### config.mk
export PLATFORM = ihp-sg13g2
export DESIGN_NAME = mem_access_unit
export DESIGN_NICKNAME = d
export VERILOG_FILES = /design/src/rtl/mem_access_pkg.sv /design/src/rtl/mem_access_unit_ret_stack.sv /design/src/rtl/mem_access_unit.sv
export SDC_FILE = /design/constraint.sdc
export NUM_CORES = 1
export LEC_CHECK = 0
export BUFFER_PORTS_ARGS = -buffer_cell sg13g2_buf_2
export CELL_PAD_IN_SITES_DETAIL_PLACEMENT = 1
export CELL_PAD_IN_SITES_GLOBAL_PLACEMENT = 2
export CORE_MARGIN = 22
export CORE_UTILIZATION = 33
export DETAILED_ROUTE_END_ITERATION = 12
export PLACE_DENSITY = 0.88
export REMOVE_ABC_BUFFERS = 1
export SYNTH_ARGS = -nofsm -noshare
export SYNTH_HDL_FRONTEND = slang
export SYNTH_SLANG_ARGS = --single-unit
### constraint.sdc
create_clock -name clk -period 1.1 [get_ports clk]
set_input_delay 0.11 -clock clk [delete_from_list [all_inputs] [get_ports clk]]
set_output_delay 0.11 -clock clk [all_outputs]
set_load 0.02 [all_outputs]
### src/rtl/mem_access_pkg.sv
// Shared types and constants for the memory access stage and its return stack.
package mem_access_pkg;

  typedef enum logic {
    IDLE = 1'b0,
    BUSY = 1'b1
  } state_t;

  localparam int STK_DEPTH = 8;
  localparam int STK_PTR_W = 3;
  localparam int MEM_AW    = 12;

  // Memory address comes either from the dedicated 12-bit operand or the ALU result.
  function automatic logic [MEM_AW-1:0] sel_addr(input logic              mem_src,
                                                 input logic [MEM_AW-1:0] non_alu,
                                                 input logic [31:0]       alu);
    return mem_src ? non_alu : alu[MEM_AW-1:0];
  endfunction

endpackage

### src/rtl/mem_access_unit_ret_stack.sv
// Circular 8-entry return-address stack: push/pop with registered output, overflow
// overwrites the oldest entry, underflow returns zero; both flag err for one cycle.
module ret_stack
  import mem_access_pkg::*;
#(
  parameter int DATA_W = 32
) (
  input  logic              clk,
  input  logic              rst,
  input  logic              push,
  input  logic              pop,
  input  logic [DATA_W-1:0] din,
  output logic [DATA_W-1:0] dout,
  output logic              dout_vld,
  output logic              err
);

  localparam logic [STK_PTR_W:0] FULL_CNT = (STK_PTR_W+1)'(STK_DEPTH);

  logic [DATA_W-1:0]    stk_mem [STK_DEPTH];
  logic [STK_PTR_W-1:0] sp;
  logic [STK_PTR_W:0]   cnt;
  logic [STK_PTR_W-1:0] top;
  logic                 empty;
  logic                 full;

  assign top   = sp - 1'b1;
  assign empty = (cnt == '0);
  assign full  = (cnt == FULL_CNT);

  always_ff @(posedge clk) begin
    if (!rst) begin
      if (push && pop) begin
        if (!empty) stk_mem[top] <= din;
      end else if (push) begin
        stk_mem[sp] <= din;
      end
    end
  end

  always_ff @(posedge clk) begin
    if (rst) begin
      sp       <= '0;
      cnt      <= '0;
      dout     <= '0;
      dout_vld <= 1'b0;
      err      <= 1'b0;
    end else begin
      dout_vld <= pop;
      err      <= 1'b0;
      if (push && pop) begin
        // Swap the top in place; depth is unchanged.
        if (empty) begin
          dout <= '0;
          err  <= 1'b1;
        end else begin
          dout <= stk_mem[top];
        end
      end else if (push) begin
        sp <= sp + 1'b1;
        if (full) err <= 1'b1;
        else      cnt <= cnt + 1'b1;
      end else if (pop) begin
        if (empty) begin
          dout <= '0;
          err  <= 1'b1;
        end else begin
          dout <= stk_mem[top];
          sp   <= top;
          cnt  <= cnt - 1'b1;
        end
      end
    end
  end

endmodule

### src/rtl/mem_access_unit.sv
// MEM pipeline stage: two-state memory handshake FSM with stall, MEM/WB registers and an
// optional return-address stack enabled by defining RET_STACK_EN.
module mem_access_unit
  import mem_access_pkg::*;
(
  input  logic              clk,
  input  logic              rst,
  input  logic              RegWrite_in,
  input  logic              MemWrite_in,
  input  logic              MemRead_in,
  input  logic              MemToReg_in,
  input  logic              MemSrc_in,
  input  logic              call_in,
  input  logic              ret_in,
  input  logic [4:0]        DestReg_in,
  input  logic [31:0]       ALU_addr_in,
  input  logic [11:0]       NON_ALU_addr_in,
  input  logic [31:0]       MemWrite_data_in,
  output logic              mem_re,
  output logic              mem_we,
  output logic [MEM_AW-1:0] mem_addr,
  output logic [31:0]       mem_wdata,
  input  logic [31:0]       mem_rdata,
  input  logic              mem_rdy,
  output logic              stall,
  output logic              RegWrite_out,
  output logic              MemToReg_out,
  output logic [4:0]        DestReg_out,
  output logic [31:0]       ALU_result_out,
  output logic [31:0]       rd_data_out,
  output logic [31:0]       ret_addr_out,
  output logic              ret_valid_out,
  output logic              stk_err
);

  state_t      state;
  logic        mem_op;
  logic        pend_rw_p1;
  logic        pend_rd_p1;
  logic        pend_m2r_p1;
  logic [4:0]  pend_dst_p1;
  logic [31:0] pend_res_p1;

  assign mem_op = MemRead_in | MemWrite_in;
  assign stall  = ~rst & (((state == IDLE) & mem_op) | ((state == BUSY) & ~mem_rdy));

  // Writeback fields of the in-flight access, captured on IDLE->BUSY.
  always_ff @(posedge clk) begin
    if (state == IDLE && mem_op) begin
      pend_m2r_p1 <= MemToReg_in;
      pend_dst_p1 <= DestReg_in;
      pend_res_p1 <= ALU_addr_in;
    end
  end

  always_ff @(posedge clk) begin
    if (rst) begin
      state          <= IDLE;
      mem_re         <= 1'b0;
      mem_we         <= 1'b0;
      mem_addr       <= '0;
      mem_wdata      <= '0;
      pend_rw_p1     <= 1'b0;
      pend_rd_p1     <= 1'b0;
      RegWrite_out   <= 1'b0;
      MemToReg_out   <= 1'b0;
      DestReg_out    <= '0;
      ALU_result_out <= '0;
      rd_data_out    <= '0;
    end else begin
      case (state)
        IDLE: begin
          if (mem_op) begin
            state        <= BUSY;
            mem_re       <= MemRead_in;
            mem_we       <= ~MemRead_in & MemWrite_in;
            mem_addr     <= sel_addr(MemSrc_in, NON_ALU_addr_in, ALU_addr_in);
            mem_wdata    <= MemWrite_data_in;
            pend_rw_p1   <= RegWrite_in;
            pend_rd_p1   <= MemRead_in;
            RegWrite_out <= 1'b0;
          end else begin
            RegWrite_out   <= RegWrite_in;
            MemToReg_out   <= MemToReg_in;
            DestReg_out    <= DestReg_in;
            ALU_result_out <= ALU_addr_in;
          end
        end
        BUSY: begin
          if (mem_rdy) begin
            state          <= IDLE;
            mem_re         <= 1'b0;
            mem_we         <= 1'b0;
            RegWrite_out   <= pend_rw_p1;
            MemToReg_out   <= pend_m2r_p1;
            DestReg_out    <= pend_dst_p1;
            ALU_result_out <= pend_res_p1;
            if (pend_rd_p1) rd_data_out <= mem_rdata;
          end else begin
            RegWrite_out <= 1'b0;
          end
        end
        default: state <= IDLE;
      endcase
    end
  end

`ifdef RET_STACK_EN
  logic stk_push;
  logic stk_pop;

  assign stk_push = call_in & ~stall;
  assign stk_pop  = ret_in & ~stall;

  ret_stack #(
    .DATA_W(32)
  ) u_ret_stack (
    .clk      (clk),
    .rst      (rst),
    .push     (stk_push),
    .pop      (stk_pop),
    .din      (MemWrite_data_in),
    .dout     (ret_addr_out),
    .dout_vld (ret_valid_out),
    .err      (stk_err)
  );
`else
  logic unused_stk;

  assign unused_stk    = call_in | ret_in;
  assign ret_addr_out  = '0;
  assign ret_valid_out = 1'b0;
  assign stk_err       = 1'b0;
`endif

endmodule

==> flow_summary.ini, run 1 <==
[setup_path]
crit_top_cell = buf_8
cp_data_required_time_ns = 0.99
startpoint_type = flip-flop
crit_type = reg -> out
endpoint_kind = output port
crit_slowest_cell = dfrbpq_2
path_cells = and2_1 -> nand2b_2 -> buf_8 -> buf_16 -> nor2_2 -> buf_8
crit_path_max_incr_delay_ns = 0.19
cp_max_fo = 4
crit_arrival_ns = 1.08

[placed_design]
io_buffers = 238
place_ws_ns = -0.00138
hpwl_um = 29500
gp_congestion = 0.593

[clocking]
clk_latency_ns = 0.37
root_buffer = buf_8
cts_buffers = 49
cts.clk_slew.worst_paths_ns = 0.03
clock-sinks = 158
tritoncts = built
htree_levels = 5
clk_path_buf_depth = 3

[power_and_ir_drop]
p_seq_share_pct = 50.2
power_leakage_nw = 1270
switching_share_pct = 19.1
p_sw_w = 0.00324
p_per_area_mw_per_mm2 = 817
clkPwrFrac_pct = 37.5
p_int_w = 0.0137
pwr-share-comb_pct = 12.3
ir_drop_v = 0.0175

[cells_and_area]
nFillCells = 2701
syn2layout_area_growth_pct = 53.2
diodes = 0
multiInputGateArea_mm2 = 0.00463
fin_nets = 1459
seqCellArea_mm2 = 0.00774
final_util_pct = 51.2
drive_above_1_share_pct = 27.7

[route]
dr_wl_metal3_um = 17500
drc = 0
wl_metal4_um = 516
viasPerCell = 5.27
drt-total-wl_um = 40400
first_pass_iters = 5
first_iter_violations = 354
drtAntennaViolNets = 0
vias = 7040
wl_metal2_um = 22300
avgRoutedWirePerCell_um = 30.2

[sta]
drv_fanout = 1
setup_violations = 3
max_freq_mhz = 843
hold_ws_ns = 0.0364
worst_pin_slew_ns = 0.207
finClkSkew_ns = 0.00762
min_period_over_period_pct = 108
layout_min_cycle_time_ns = 1.19
finalSetupTns_ns = -0.0988
finalHoldViolCount = 0
max-slew-margin-rel_pct = 91.7
grt_setup_unrepaired = yes
drv_slew = 0
fin_ws_ns = -0.0864

[grt]
grt_max_degree = 17
gr-usage-all-layers_pct = 8.68
grt_pass1_wl_um = 60200
gr-total-overflow = 0
antenna_found_initial = 0
first_global_vias = 7753

[synth]
synth_cell_types = 24
yosys-top-cells-count = dfrbpq_1, a21oi_1, o21ai_1
synth_compound_area_share_pct = 14.5
synthMuxAreaShare_pct = 6.70
synthesis.area_mm2 = 0.0135
synthSimpleGateAreaFrac_pct = 13.0
synth_comb_area_leader = compound AO/OA/AOI/OAI gates
yosysSeqAreaShare_pct = 57.2
yosysWarningCount = 1
yosys_most_used_dff = dfrbpq_1
synth_top_area_cell = dfrbpq_1
ys_ff_latch = 158
yosysMostFrequentCell = dfrbpq_1
synth.top_cell.area_share_pct = 57.2
synth_xor_xnor_area_share_pct = 0
synth_top_cells_by_area = dfrbpq_1, mux2_1, a21oi_1, o21ai_1, a221oi_1
syn_avg_cell_area_um2 = 18.7
syn_inst = 725

[floorplan]
core_region_area_mm2 = 0.0405
die_area_mm2 = 0.0608
fp.dieW_um = 247
die_h_um = 247
start_util_pct = 33.4
pin_count = 275
tap_cells = 0
rows = 53

[outcome]
status = complete, but fails checks
violations = max-fanout violations, negative setup slack

[flow_run]
drv_cap = 0

[min_path]
hold_class = in -> reg
[layout by cell type, fill, tap and decap left out, types with 2 or more instances in the layout]
master	count
dlygate4sd3_1	106
nor2_2	2
nor3_1	24
o21ai_1	74
buf_16	17
buf_1	56
nand2b_1	38
nand3_1	36
inv_1	3
a221oi_1	38
buf_2	269
nor2_1	42
dfrbpq_1	157
buf_4	23
mux2_1	50
tielo	34
tiehi	158
nand2_1	66
a21oi_1	81
buf_8	54
[final cells by class]
type,instances,area share [%]
repair buffers,476,26.3
flip-flops and latches,158,37.3
tie cells,192,6.72
inverters,2,0.0612
clock buffers,49,7.25
clock inverters,2,0.0525
multi-input cells,457,22.3
[registers in the layout, summed over array words and instances, names as in the netlist]
register,flops
mem_we,1
pend_rd_p1,1
mem_re,1
MemToReg_out,1
RegWrite_out,1
rd_data_out,32
pend_rw_p1,1
DestReg_out,5
mem_wdata,32
state,1
pend_m2r_p1,1
pend_dst_p1,5
ALU_result_out,32
pend_res_p1,32
mem_addr,12
[path summary, 6_finish.rpt]
check / from / end / slack, ns / cells after the start
max: state$_SDFF_PP0_ / stall / -0.09 / 6
min: MemRead_in / mem_re$_SDFFE_PP0P_ / 0.04 / 4
max reg2reg: state$_SDFF_PP0_ / ALU_result_out[24]$_SDFFE_PP0P_ / -0.01 / 6
min reg2reg: rd_data_out[26]$_SDFFE_PP0P_ / rd_data_out[26]$_SDFFE_PP0P_ / 0.29 / 2
[power by group through the flow]
stage,clock (W),sequential (W),combinational [W]
final,0.00636,0.00850,0.00209
after global routing,0.00669,0.00854,0.00227
after global placement,0,0.00855,0.00171
after CTS,0.00643,0.00850,0.00202
after floorplan,0,0.00872,0.000730
after detailed placement,0,0.00857,0.00174
[timing repair]
action,CTS,global route
setup buffers,6,4
hold buffers,106,0
setup endpoints to repair,5,107
pin swaps,1,2
endpoints found under the hold margin,130,0
resized for setup,12,31
[stage by stage]
stage | power, W | instance area, um^2 | instances
after global routing | 0.0175 | 20700 | 1336
after floorplan | 0.00945 | 13800 | 809
after global placement | 0.0103 | 17200 | 1169
after detailed placement | 0.0103 | 17200 | 1169
final | 0.0169 | 20700 | 1336
after CTS | 0.0170 | 20600 | 1332
[worst max-delay path: cells and delay by family, from the launching register on]
kind	cells	cell delay [ns]
buffers and inverters	3	0.25
flip-flops	1	0.19
AND/OR/NAND/NOR	3	0.26
[layer usage]
metal / vias to the layer above / GRT usage (%) / part of all wire [%]
Metal1: 3678 / - / -
Metal2: 3282 / 22.1 / 55
Metal3: 80 / 13.5 / 43
Metal4: 0 / 0.0642 / 1.3
Metal5: - / 0 / 0
[cell families after synthesis]
kind of cell / after synthesis
other cells: 2
flops: 158
buf+inv: 108
simple gates: 214
compound gates: 193
mux: 50
(Power assumes the default switching activity.)
==> run 2, diff against run 1 <==
--- a/config.mk
+++ b/config.mk
@@ -5,7 +5,7 @@
 export SDC_FILE = /design/constraint.sdc
 export NUM_CORES = 1
 export LEC_CHECK = 0
-export BUFFER_PORTS_ARGS = -buffer_cell sg13g2_buf_2
+export BUFFER_PORTS_ARGS = -buffer_cell sg13g2_buf_1
 export CELL_PAD_IN_SITES_DETAIL_PLACEMENT = 1
 export CELL_PAD_IN_SITES_GLOBAL_PLACEMENT = 2
 export CORE_MARGIN = 22
==> flow_summary.ini, run 2 (synthesis gave the netlist of run 1 again) <==
[floorplan]
die_area_mm2 = 0.0608
pin_count = 275
die_h_um = 247
fp.dieW_um = 247
core_region_area_mm2 = 0.0405
rows = 53
tap_cells = 0
start_util_pct = 33.4

[setup_path]
crit_arrival_ns = 1.06
startpoint_type = flip-flop
crit_top_cell = buf_8
crit_type = reg -> out
endpoint_kind = output port
crit_slowest_cell = dfrbpq_2
crit_path_max_incr_delay_ns = 0.19
cp_max_fo = 4
crit_start = state$_SDFF_PP0_
worstReg2RegStart = state$_SDFF_PP0_
path_cells = and2_1 -> nand2b_2 -> buf_8 -> nor2_2 -> buf_8
cp_data_required_time_ns = 0.99

[grt]
grt_max_degree = 17
antenna_found_initial = 0
gr-total-overflow = 0
gr-usage-all-layers_pct = 8.57
first_global_vias = 7693
grt_pass1_wl_um = 59200

[power_and_ir_drop]
ir_drop_v = 0.0139
power_leakage_nw = 1290
p_per_area_mw_per_mm2 = 831

[cells_and_area]
seqCellArea_mm2 = 0.00774
final_util_pct = 49.8
mostFrequentLayoutCell = buf_1
multiInputGateArea_mm2 = 0.00463
diodes = 0
nFillCells = 2773
fin_nets = 1452
drive_above_1_share_pct = 8.65
final_cell_mix = buf_1, tiehi, dfrbpq_1
syn2layout_area_growth_pct = 48.9

[min_path]
worstHoldStart = rst
hold_class = in -> reg

[sta]
drv_slew = 0
drv_fanout = 1
grt_setup_unrepaired = yes
finClkSkew_ns = 0.00427
max-slew-margin-rel_pct = 92.0
worst_pin_slew_ns = 0.201
setup_violations = 1
fin_ws_ns = -0.0736
max_freq_mhz = 852
finalSetupTns_ns = -0.0736
hold_ws_ns = 0.00905
layout_min_cycle_time_ns = 1.17
min_period_over_period_pct = 107
finalHoldViolCount = 0

[outcome]
violations = max-fanout violations, negative setup slack
status = complete, but fails checks

[route]
first_iter_violations = 325
avgRoutedWirePerCell_um = 29.9
drtAntennaViolNets = 0
vias = 6923
viasPerCell = 5.21
first_pass_iters = 4
drc = 0
drt-total-wl_um = 39700

[placed_design]
hpwl_um = 29200
gp_congestion = 0.595
io_buffers = 238
place_ws_ns = -0.0875

[clocking]
clk_latency_ns = 0.37
root_buffer = buf_8
cts_buffers = 49
clock-sinks = 158
clk_path_buf_depth = 3
tritoncts = built
cts.clk_slew.worst_paths_ns = 0.03
htree_levels = 5

[flow_run]
drv_cap = 0
[run 2: changes by cell type in the layout (fill, tap and decap cells not counted), moves of 3 or more]
cell,before,now
buf_1,56,306
buf_2,269,22
buf_8,54,57
buf_4,23,14
dlygate4sd3_1,106,103
[run 2: worst paths after layout]
check	to	slack (ns)	cells past startpoint
worst min register to register	mem_addr[3]$_SDFFE_PP0P_	0.29	2
worst max-delay path	stall	-0.07	5
worst max register to register	DestReg_out[0]$_SDFFE_PP0P_	0.03	6
worst min-delay path	DestReg_out[2]$_SDFFE_PP0P_	0.009	2
[run 2: layout make-up]
type	instances	share of cell area, %
clock inverter	2	0.0540
tie	192	6.91
inverter	2	0.0630
multi-input combinational	457	22.9
sequential	158	38.4
clock buffer	49	7.46
timing repair buffer	469	24.2
[run 2: worst max-delay path, delay by kind of cell (launching register included)]
family        cells  cell delay [ns]
flops             1             0.19
buf+inv           2             0.20
simple gates      3             0.30
[run 2: per-stage QoR]
stage / total power (W) / cells / cell area, um^2
detailed placement: 0.0102 / 1171 / 16700
finish: 0.0168 / 1329 / 20200
global placement: 0.0101 / 1171 / 16700
global route: 0.0173 / 1329 / 20200
CTS: 0.0168 / 1328 / 20000
floorplan: 0.00945 / 809 / 13800
[run 2: per-layer routing]
layer	wire length (um)	global-route usage, %	part of all wire, %	vias up
Metal5	0	0	0	-
Metal4	613	0.0642	1.5	0
Metal3	17500	13.4	44	62
Metal2	21600	21.7	54	3203
Metal1	-	-	-	3658
[run 2: power breakdown]
group          switching [W]  internal [W]
Sequential          0.000153       0.00834
Combinational        0.00103      0.000926
Clock                0.00198       0.00432
[run 2: what timing repair did]
| item | in CTS | in global routing |
|---|---|---|
| hold endpoints to repair | 117 | 0 |
| hold buffers | 103 | 0 |
| pin swaps | 0 | 5 |
| setup endpoints to repair | 64 | 79 |
| resized for setup | 15 | 30 |
| gates cloned | 0 | 0 |
| setup buffers | 3 | 1 |
